==> config.mk <==
export PLATFORM = asap7
export DESIGN_NAME = infer_sequencer_flat
export DESIGN_NICKNAME = d
export VERILOG_FILES = /design/src/rtl/infer_sequencer_if.sv /design/src/rtl/infer_sequencer.sv /design/src/flat_wrapper.sv
export SDC_FILE = /design/constraint.sdc
export NUM_CORES = 1
export LEC_CHECK = 0
export BUFFER_PORTS_ARGS = -buffer_cell BUFx2_ASAP7_75t_R
export CAP_MARGIN = 20
export CORE_MARGIN = 1.5
export CORE_UTILIZATION = 30
export CORNER = TC
export CTS_CLUSTER_DIAMETER = 8
export DETAILED_ROUTE_END_ITERATION = 10
export SLEW_MARGIN = 20
export SYNTH_ARGS = -nofsm -noshare
export SYNTH_HDL_FRONTEND = slang
export SYNTH_SLANG_ARGS = --single-unit
==> constraint.sdc <==
# times in ps, capacitances in fF
create_clock -name clk -period 400 [get_ports clk]
set_input_delay 20 -clock clk [delete_from_list [all_inputs] [get_ports clk]]
set_output_delay 20 -clock clk [all_outputs]
set_load 1 [all_outputs]
==> src/rtl/infer_sequencer_if.sv <==
// Handshake bundle between the grid source, the MLP and the result display.
// The sequencer connects through the slave modport; the grid/MLP side uses master.
interface infer_sequencer_if;
  logic        grid_valid;
  logic [15:0] grid_in;
  logic        mlp_start;
  logic [15:0] mlp_grid;
  logic        mlp_done;
  logic        mlp_class;
  logic        result_valid;
  logic        result_class;
  logic        busy;
  logic        timeout_err;
  logic        overrun;

  modport master (
    output grid_valid, grid_in, mlp_done, mlp_class,
    input  mlp_start, mlp_grid, result_valid, result_class, busy, timeout_err, overrun
  );

  modport slave (
    input  grid_valid, grid_in, mlp_done, mlp_class,
    output mlp_start, mlp_grid, result_valid, result_class, busy, timeout_err, overrun
  );
endinterface

==> src/rtl/infer_sequencer.sv <==
// Sequences one MLP inference per submitted 4x4 grid and holds the result on display.
// All outputs are flops whose next values are derived from the next FSM state.
module infer_sequencer #(
  parameter int unsigned TIMEOUT     = 1024,
  parameter int unsigned SHOW_CYCLES = 1000
) (
  input logic              clk,
  input logic              rst,
  infer_sequencer_if.slave bus
);
  typedef enum logic [1:0] {IDLE, START, WAIT, SHOW} state_t;

  state_t      state_q, state_d;
  logic [31:0] cnt_q, cnt_d;
  logic [15:0] mlp_grid_q, mlp_grid_d;
  logic        mlp_start_q, mlp_start_d;
  logic        result_valid_q, result_valid_d;
  logic        result_class_q, result_class_d;
  logic        busy_q, busy_d;
  logic        timeout_err_q, timeout_err_d;
  logic        overrun_q, overrun_d;
  logic        grid_ok;

  assign grid_ok = bus.grid_valid && (bus.grid_in != 16'd0);

  // One counter serves both WAIT (timeout) and SHOW (display time); each exit clears it.
  always_comb begin
    state_d        = state_q;
    cnt_d          = cnt_q;
    mlp_grid_d     = mlp_grid_q;
    result_class_d = result_class_q;
    timeout_err_d  = timeout_err_q;
    overrun_d      = 1'b0;
    unique case (state_q)
      IDLE: begin
        if (grid_ok) begin
          mlp_grid_d    = bus.grid_in;
          timeout_err_d = 1'b0;
          state_d       = START;
        end
      end
      START: begin
        overrun_d = bus.grid_valid;
        cnt_d     = 32'd0;
        state_d   = WAIT;
      end
      WAIT: begin
        overrun_d = bus.grid_valid;
        if (bus.mlp_done) begin
          result_class_d = bus.mlp_class;
          cnt_d          = 32'd0;
          state_d        = SHOW;
        end else if (cnt_q == 32'(TIMEOUT - 1)) begin
          timeout_err_d = 1'b1;
          cnt_d         = 32'd0;
          state_d       = IDLE;
        end else begin
          cnt_d = cnt_q + 32'd1;
        end
      end
      SHOW: begin
        if (grid_ok) begin
          mlp_grid_d    = bus.grid_in;
          timeout_err_d = 1'b0;
          cnt_d         = 32'd0;
          state_d       = START;
        end else if (cnt_q == 32'(SHOW_CYCLES - 1)) begin
          cnt_d   = 32'd0;
          state_d = IDLE;
        end else begin
          cnt_d = cnt_q + 32'd1;
        end
      end
      default: state_d = IDLE;
    endcase
  end

  always_comb begin
    mlp_start_d    = (state_d == START);
    result_valid_d = (state_d == SHOW);
    busy_d         = (state_d == START) || (state_d == WAIT);
  end

  always_ff @(posedge clk or negedge rst) begin
    if (!rst) begin
      state_q        <= IDLE;
      cnt_q          <= 32'd0;
      mlp_grid_q     <= 16'd0;
      mlp_start_q    <= 1'b0;
      result_valid_q <= 1'b0;
      result_class_q <= 1'b0;
      busy_q         <= 1'b0;
      timeout_err_q  <= 1'b0;
      overrun_q      <= 1'b0;
    end else begin
      state_q        <= state_d;
      cnt_q          <= cnt_d;
      mlp_grid_q     <= mlp_grid_d;
      mlp_start_q    <= mlp_start_d;
      result_valid_q <= result_valid_d;
      result_class_q <= result_class_d;
      busy_q         <= busy_d;
      timeout_err_q  <= timeout_err_d;
      overrun_q      <= overrun_d;
    end
  end

  assign bus.mlp_start    = mlp_start_q;
  assign bus.mlp_grid     = mlp_grid_q;
  assign bus.result_valid = result_valid_q;
  assign bus.result_class = result_class_q;
  assign bus.busy         = busy_q;
  assign bus.timeout_err  = timeout_err_q;
  assign bus.overrun      = overrun_q;
endmodule

==> src/flat_wrapper.sv <==
// flat-port wrapper written by rule: the top's interface ports become plain ports
module infer_sequencer_flat 
#(
  parameter int unsigned TIMEOUT     = 1024,
  parameter int unsigned SHOW_CYCLES = 1000
)
  (clk, rst, bus_grid_valid, bus_grid_in, bus_mlp_done, bus_mlp_class, bus_mlp_start, bus_mlp_grid, bus_result_valid, bus_result_class, bus_busy, bus_timeout_err, bus_overrun);
  infer_sequencer_if bus_i ();
  input logic clk;
  input logic rst;
  input wire logic [$bits(bus_i.grid_valid)-1:0] bus_grid_valid;
  input wire logic [$bits(bus_i.grid_in)-1:0] bus_grid_in;
  input wire logic [$bits(bus_i.mlp_done)-1:0] bus_mlp_done;
  input wire logic [$bits(bus_i.mlp_class)-1:0] bus_mlp_class;
  output wire logic [$bits(bus_i.mlp_start)-1:0] bus_mlp_start;
  output wire logic [$bits(bus_i.mlp_grid)-1:0] bus_mlp_grid;
  output wire logic [$bits(bus_i.result_valid)-1:0] bus_result_valid;
  output wire logic [$bits(bus_i.result_class)-1:0] bus_result_class;
  output wire logic [$bits(bus_i.busy)-1:0] bus_busy;
  output wire logic [$bits(bus_i.timeout_err)-1:0] bus_timeout_err;
  output wire logic [$bits(bus_i.overrun)-1:0] bus_overrun;
  assign bus_i.grid_valid = bus_grid_valid;
  assign bus_i.grid_in = bus_grid_in;
  assign bus_i.mlp_done = bus_mlp_done;
  assign bus_i.mlp_class = bus_mlp_class;
  assign bus_mlp_start = bus_i.mlp_start;
  assign bus_mlp_grid = bus_i.mlp_grid;
  assign bus_result_valid = bus_i.result_valid;
  assign bus_result_class = bus_i.result_class;
  assign bus_busy = bus_i.busy;
  assign bus_timeout_err = bus_i.timeout_err;
  assign bus_overrun = bus_i.overrun;
  infer_sequencer #(.TIMEOUT(TIMEOUT), .SHOW_CYCLES(SHOW_CYCLES)) u_core (.clk(clk), .rst(rst), .bus(bus_i));
endmodule
==> results.sh, run 1 <==
export IMPL_status="completed"
export IMPL_critical_path_class="reg2reg"
export IMPL_grt_util_all_layers_pct=4.602
export IMPL_finalSetupViolations=0
export IMPL_critPathRequiredTime_ps=443
export IMPL_num_vias=3083
export IMPL_cts_sinks=56
export IMPL_cap_violations=0
export IMPL_die_w_um=14.78
export IMPL_drtAntennaViolNets=0
export IMPL_crit_arrival_ps=419
export IMPL_die_h_um=14.78
export IMPL_htree_levels=2
export IMPL_core_rowCount=43
export IMPL_min_path_type="in2reg"
export IMPL_insertion_delay_ps=61
export IMPL_drtIter0Drc=48
export IMPL_drt_m2_wl_um=338
export IMPL_core_area_um2=136.0
export IMPL_period_share_pct=93.89
export IMPL_report_final_slew_viol_count=0
export IMPL_grt_first_pass_wirelength_um=1314
export IMPL_wl_m3_um=374
export IMPL_hold_buffers=20
export IMPL_synth_warnings=1
export IMPL_n_fill_cell=667
export IMPL_fin_crit_ps=375.6
export IMPL_ys_seq_elements=56
export IMPL_final_core_util_pct=38.78
export IMPL_cts_max_path_buffers=2
export IMPL_drc=0
export IMPL_cts_resized=0
export IMPL_maxSlewHeadroom_pct=57.07
export IMPL_grt_pass1_vias=2748
export IMPL_rsz0062_at_grt="no"
export IMPL_drt_pass1_iter_count=3
export IMPL_grt_overflow_total=0
export IMPL_fin_skew_ps=6.026
export IMPL_critPathLaunchType="flip-flop"
export IMPL_portBuffers=42
export IMPL_setup_tns_ps=0
export IMPL_die_area_um2=218.3
export IMPL_ios=43
export IMPL_cts_setup_buffers=0
export IMPL_postSynthAreaPerCell_um2=0.1475
export IMPL_syn_inst=282
export IMPL_antenna_cells=0
export IMPL_wl_per_cell_um=1.642
export IMPL_ys_seq_area_share_pct=51.03
export IMPL_routed_wl_m4_um=91
export IMPL_fmax_mhz=2663
export IMPL_clk_pin_slew_ps=33
export IMPL_hold_viol_final=0
export IMPL_start_util_pct=30.58
export IMPL_wirelength_um=821
export IMPL_routabilityCongestion=0.5571
export IMPL_cts_buffers=5
export IMPL_p_per_area_mw_per_mm2=9695
export IMPL_cp_end_kind="flip-flop"
export IMPL_root_buffer="BUFx4"
export IMPL_syn2layout_area_growth_pct=26.85
export IMPL_vias_per_cell=6.166
export IMPL_grt_max_degree=57
export IMPL_vdd_ir_drop_max_mv=2.914
export IMPL_final_layout_size_suffix_gt1_share_pct=30.19
export IMPL_cts_tree="done"
export IMPL_layout_nets=434
export IMPL_critPathMaxFanout=5
export IMPL_p_leak_uw=0.03601
export IMPL_tightest_slew_ps=137.4
export IMPL_dp_hpwl_um=587
export IMPL_synth_area_um2=41.60
export IMPL_yosysUniqueCellTypes=30
[metrics by stage]
step / hold slack, ps / setup WS, ps / total power, uW / instances / cell area, um^2
floorplan: -1.163 / 18.89 / 358.9 / 337 / 44.00
global placement: 44.64 / 33.74 / 421.6 / 466 / 49.69
CTS: 0.1974 / 24.43 / 511.6 / 494 / 52.01
global route: 1.770 / 14.02 / 532.1 / 500 / 52.77
detailed placement: 45.21 / 30.07 / 421.6 / 466 / 49.69
finish: 2.674 / 24.45 / 511.6 / 500 / 52.77
[cell usage in the layout, fill, tap and decap left out, types with 11 or more instances in the layout]
| cell | n |
|---|---|
| INVx1 | 34 |
| AND2x2 | 14 |
| BUFx2 | 67 |
| AO21x1 | 25 |
| OR4x1 | 15 |
| DFFASRHQNx1 | 56 |
| NAND2x1 | 20 |
| BUFx3 | 11 |
| AND3x1 | 36 |
| TIEHIx1 | 56 |
[kinds of logic after synthesis]
family,count (synthesis),synth area share [%]
compound gates,46,11.53
xor+xnor,9,3.470
buf+inv,44,5.608
flops,56,51.03
other cells,1,0.1052
simple gates,126,28.25
[worst max-delay path, stage by stage (launching register included)]
cell	delay, ps
DFFASRHQNx1	75
OR5x1	58
OR5x1	65
OR4x1	51
OR5x1	55
XOR2x2	36
AND2x2	19
[flip-flops by register name, summed over array words and instances (netlist names)]
register                 flops
u_core.bus.timeout_err       1
u_core.bus.overrun           1
u_core.bus.mlp_grid         16
u_core.bus.result_class      1
u_core.state_q               2
u_core.bus.mlp_start         1
u_core.bus.busy              1
u_core.bus.result_valid      1
u_core.cnt_q                32
[where the power goes]
part	switching (uW)	total [uW]	internal, uW
Sequential	13.3	186	173
Combinational	132	236	104
Clock	51.9	88.7	36.8
Total	197	512	314
[area by class of cell]
cell class / count / area (um^2) / share of cell area (%)
sequential: 56 / 21.23 / 40.23
tie: 56 / 2.449 / 4.642
timing repair buffer: 79 / 6.240 / 11.83
tap: 86 / 2.508 / 4.753
inverter: 34 / 1.487 / 2.818
clock inverter: 1 / 0.07290 / 0.1382
multi-input combinational: 181 / 17.99 / 34.10
clock buffer: 7 / 0.7873 / 1.492
[path summary, 6_finish.rpt]
check,from,endpoint,slack (ps),cells past startpoint
worst max-delay path,u_core.cnt_q[13],u_core.cnt_q[26],24,6
worst min-delay path,bus_grid_in[4],u_core.bus.mlp_grid[4],3,4
worst max register to register,u_core.cnt_q[13],u_core.cnt_q[26],24,6
worst min register to register,u_core.bus.mlp_grid[10],u_core.bus.mlp_grid[10],69,2
max in group asynchronous,rst,u_core.bus.busy,339,5
min in group asynchronous,rst,u_core.cnt_q[19],4,4
[Yosys cell counts, drive strengths merged]
| cell type | instances | area share, % |
|---|---|---|
| NAND2 | 20 | 4.2 |
| AO221 | 2 | 0.70 |
| TIEHI | 1 | 0.11 |
| OA211 | 3 | 0.84 |
| OA21 | 3 | 0.74 |
| AO211 | 1 | 0.56 |
| AOI21 | 1 | 0.28 |
| DFFASRHQN | 56 | 51 |
| INV | 34 | 3.6 |
| AO21 | 25 | 5.3 |
| OR5 | 7 | 2.0 |
| XNOR2 | 3 | 1.2 |
| OAI21 | 7 | 2.0 |
| XOR2 | 6 | 2.3 |
| NOR3 | 1 | 0.39 |
| AND2 | 15 | 3.3 |
| AND3 | 37 | 7.8 |
| OR2 | 6 | 1.3 |
| NOR2 | 9 | 1.9 |
| AO22 | 2 | 0.63 |
| AND4 | 6 | 1.5 |
| AO32 | 2 | 0.56 |
| BUF | 10 | 2.0 |
| NAND3 | 1 | 0.39 |
| OR3 | 9 | 1.9 |
| OR4 | 15 | 3.7 |
[routing by layer]
metal	track usage (%)	vias up	part of all wire, %
M7	0	-	0
M6	0	0	0
M5	1.221	0	2.1
M4	2.517	21	11
M3	8.490	164	46
M2	10.43	1721	41
M1	-	1177	-
No activity file was read; power rests on OpenSTA's default activity.
==> run 2: changes to the inputs <==
--- a/config.mk
+++ b/config.mk
@@ -7,12 +7,13 @@
 export LEC_CHECK = 0
 export BUFFER_PORTS_ARGS = -buffer_cell BUFx2_ASAP7_75t_R
 export CAP_MARGIN = 20
+export CORE_ASPECT_RATIO = 0.75
 export CORE_MARGIN = 1.5
-export CORE_UTILIZATION = 30
+export CORE_UTILIZATION = 55
 export CORNER = TC
 export CTS_CLUSTER_DIAMETER = 8
 export DETAILED_ROUTE_END_ITERATION = 10
-export SLEW_MARGIN = 20
+export PLACE_DENSITY = 0.78
 export SYNTH_ARGS = -nofsm -noshare
 export SYNTH_HDL_FRONTEND = slang
 export SYNTH_SLANG_ARGS = --single-unit
==> run 2 against run 1 <==
Clock power shrank 30%; critical path depth is the same; die area decreased by 37%; wire length down 3.9%; sequential power is essentially flat; the run now ends with hold timing unresolved.
==> results.sh, run 2 (synthesized netlist as in run 1, its figures left out) <==
export IMPL_critPathMaxFanout=5
export IMPL_layout_common_cells="BUFx2 (69), DFFASRHQNx1 (56), TIEHIx1 (56)"
export IMPL_antenna_cells=0
export IMPL_period_share_pct=94.30
export IMPL_path_cells="OR5x1 > OR5x1 > OR4x1 > OR5x1 > XOR2x2 > AND2x2"
export IMPL_core_rowCount=27
export IMPL_wl_per_cell_um=1.708
export IMPL_violations="hold timing"
export IMPL_drt_pass1_iter_count=3
export IMPL_die_h_um=10.53
export IMPL_r2r_slack_ps=23
export IMPL_grt_pass1_vias=2837
export IMPL_p_leak_uw=0.03464
export IMPL_rr_endpoint="u_core.cnt_q[26]"
export IMPL_rsz0062_at_grt="no"
export IMPL_fmax_mhz=2651
export IMPL_reg2reg_from="u_core.cnt_q[13]"
export IMPL_insertion_delay_ps=58
export IMPL_grt_util_m3_pct=13.43
export IMPL_cts_max_path_buffers=2
export IMPL_cp_end_kind="flip-flop"
export IMPL_final_common_cell="BUFx2"
export IMPL_final_layout_size_suffix_gt1_share_pct=29.17
export IMPL_grt_first_pass_wirelength_um=1294
export IMPL_dp_cells=434
export IMPL_gr_usage_m2_pct=17.71
export IMPL_core_area_um2=72.83
export IMPL_grt_util_all_layers_pct=7.200
export IMPL_ios=43
export IMPL_cts_setup_buffers=0
export IMPL_grt_max_degree=57
export IMPL_die_w_um=13.04
export IMPL_cap_violations=0
export IMPL_fin_skew_ps=7.359
export IMPL_grt_busiest_layer="M2"
export IMPL_fin_crit_ps=377.2
export IMPL_cts_buffers=5
export IMPL_finalNonFillerCells=462
export IMPL_largest_register_ffs=32
export IMPL_cts_tree="done"
export IMPL_min_path_type="in2async"
export IMPL_drtIter0Drc=75
export IMPL_critPathRequiredTime_ps=445
export IMPL_status="finished with violations"
export IMPL_critPathLaunchType="flip-flop"
export IMPL_hold_viol_final=1
export IMPL_routabilityCongestion=0.5434
export IMPL_cpLargestDelayFamily="simple AND/OR/NAND/NOR gates"
export IMPL_layout_nets=430
export IMPL_vdd_ir_drop_max_mv=3.465
export IMPL_crit_path_max_incr_delay_ps=79
export IMPL_cpMostUsedCell="OR5x1"
export IMPL_grt_overflow_total=0
export IMPL_root_buffer="BUFx2"
export IMPL_start_util_pct=57.12
export IMPL_cts_sinks=56
export IMPL_maxSlewHeadroom_pct=23.81
export IMPL_crit_slowest_cell="DFFASRHQNx1"
export IMPL_tightest_slew_ps=243.8
export IMPL_use_m4_pct=1.946
export IMPL_setup_ws_ps=22.80
export IMPL_num_vias=3087
export IMPL_critical_path_buf_inv_count=0
export IMPL_p_per_area_mw_per_mm2=9545
export IMPL_portBuffers=42
export IMPL_critical_path_class="reg2reg"
export IMPL_htree_levels=2
export IMPL_r2r_cells=6
export IMPL_dp_slack_ps=32.12
export IMPL_clk_pin_slew_ps=45
export IMPL_vias_per_cell=6.682
export IMPL_drc=0
export IMPL_crit_arrival_ps=422
export IMPL_wirelength_um=789
export IMPL_whs_ps=-0.3613
export IMPL_dp_hpwl_um=595.8
export IMPL_setup_tns_ps=0
export IMPL_syn2layout_area_growth_pct=22.26
export IMPL_report_final_slew_viol_count=0
export IMPL_die_area_um2=137.3
export IMPL_finalSetupViolations=0
export IMPL_top_register="u_core.cnt_q"
export IMPL_drtAntennaViolNets=0
[run 2: cell count changes in the layout (fill, tap and decap cells not counted)]
cell / previous run / this run
BUFx3: 11 / 10
BUFx6f: 0 / 1
BUFx4: 5 / 0
BUFx2: 67 / 69
BUFx10: 1 / 0
BUFx12: 2 / 0
[run 2: timing repair]
item,CTS,global route
gates resized for setup,0,0
hold endpoints to repair,19,0
hold buffers,22,0
[run 2: worst max-delay path by stage]
stage / from / end / slack (ps) / cells after the start
4_1_cts: u_core.cnt_q[13] / u_core.cnt_q[26] / 24 / 6
2_1_floorplan: u_core.cnt_q[3] / u_core.cnt_q[30] / 19 / 8
5_1_grt: u_core.cnt_q[11] / u_core.cnt_q[26] / 17 / 6
6_report: u_core.cnt_q[13] / u_core.cnt_q[26] / 23 / 6
3_3_place_gp: u_core.cnt_q[13] / u_core.cnt_q[26] / 37 / 6
3_5_place_dp: u_core.cnt_q[13] / u_core.cnt_q[26] / 32 / 6
[run 2: power by group]
part / switching, uW / total, uW / internal (uW)
sequential: 13.6 / 186 / 173
clock: 47.6 / 61.7 / 14.1
combinational: 131 / 237 / 106
total: 192 / 485 / 293
[run 2: metrics by stage]
stage / total power (uW) / utilization, % / area [um^2]
global placement: 421.1 / 67.03 / 48.81
global route: 505.1 / 69.83 / 50.86
CTS: 486.7 / 69.83 / 50.86
detailed placement: 424.0 / 67.03 / 48.81
floorplan: 358.9 / - / 44.00
finish: 485.4 / 69.83 / 50.86
[run 2: layer usage]
| layer | wire (um) | vias up |
|---|---|---|
| M7 | 0 | - |
| M6 | 0 | 0 |
| M5 | 34 | 0 |
| M4 | 72 | 42 |
| M3 | 376 | 197 |
| M2 | 304 | 1681 |
| M1 | - | 1167 |
[run 2: final cells by class]
cell class / count / area [um^2]
sequential: 56 / 21.23
fill: 387 / 21.97
inverter: 34 / 1.487
timing repair buffer: 75 / 5.686
tap: 54 / 1.575
clock buffer: 5 / 0.3645
clock inverter: 1 / 0.07290
tie: 56 / 2.449
multi-input combinational: 181 / 17.99
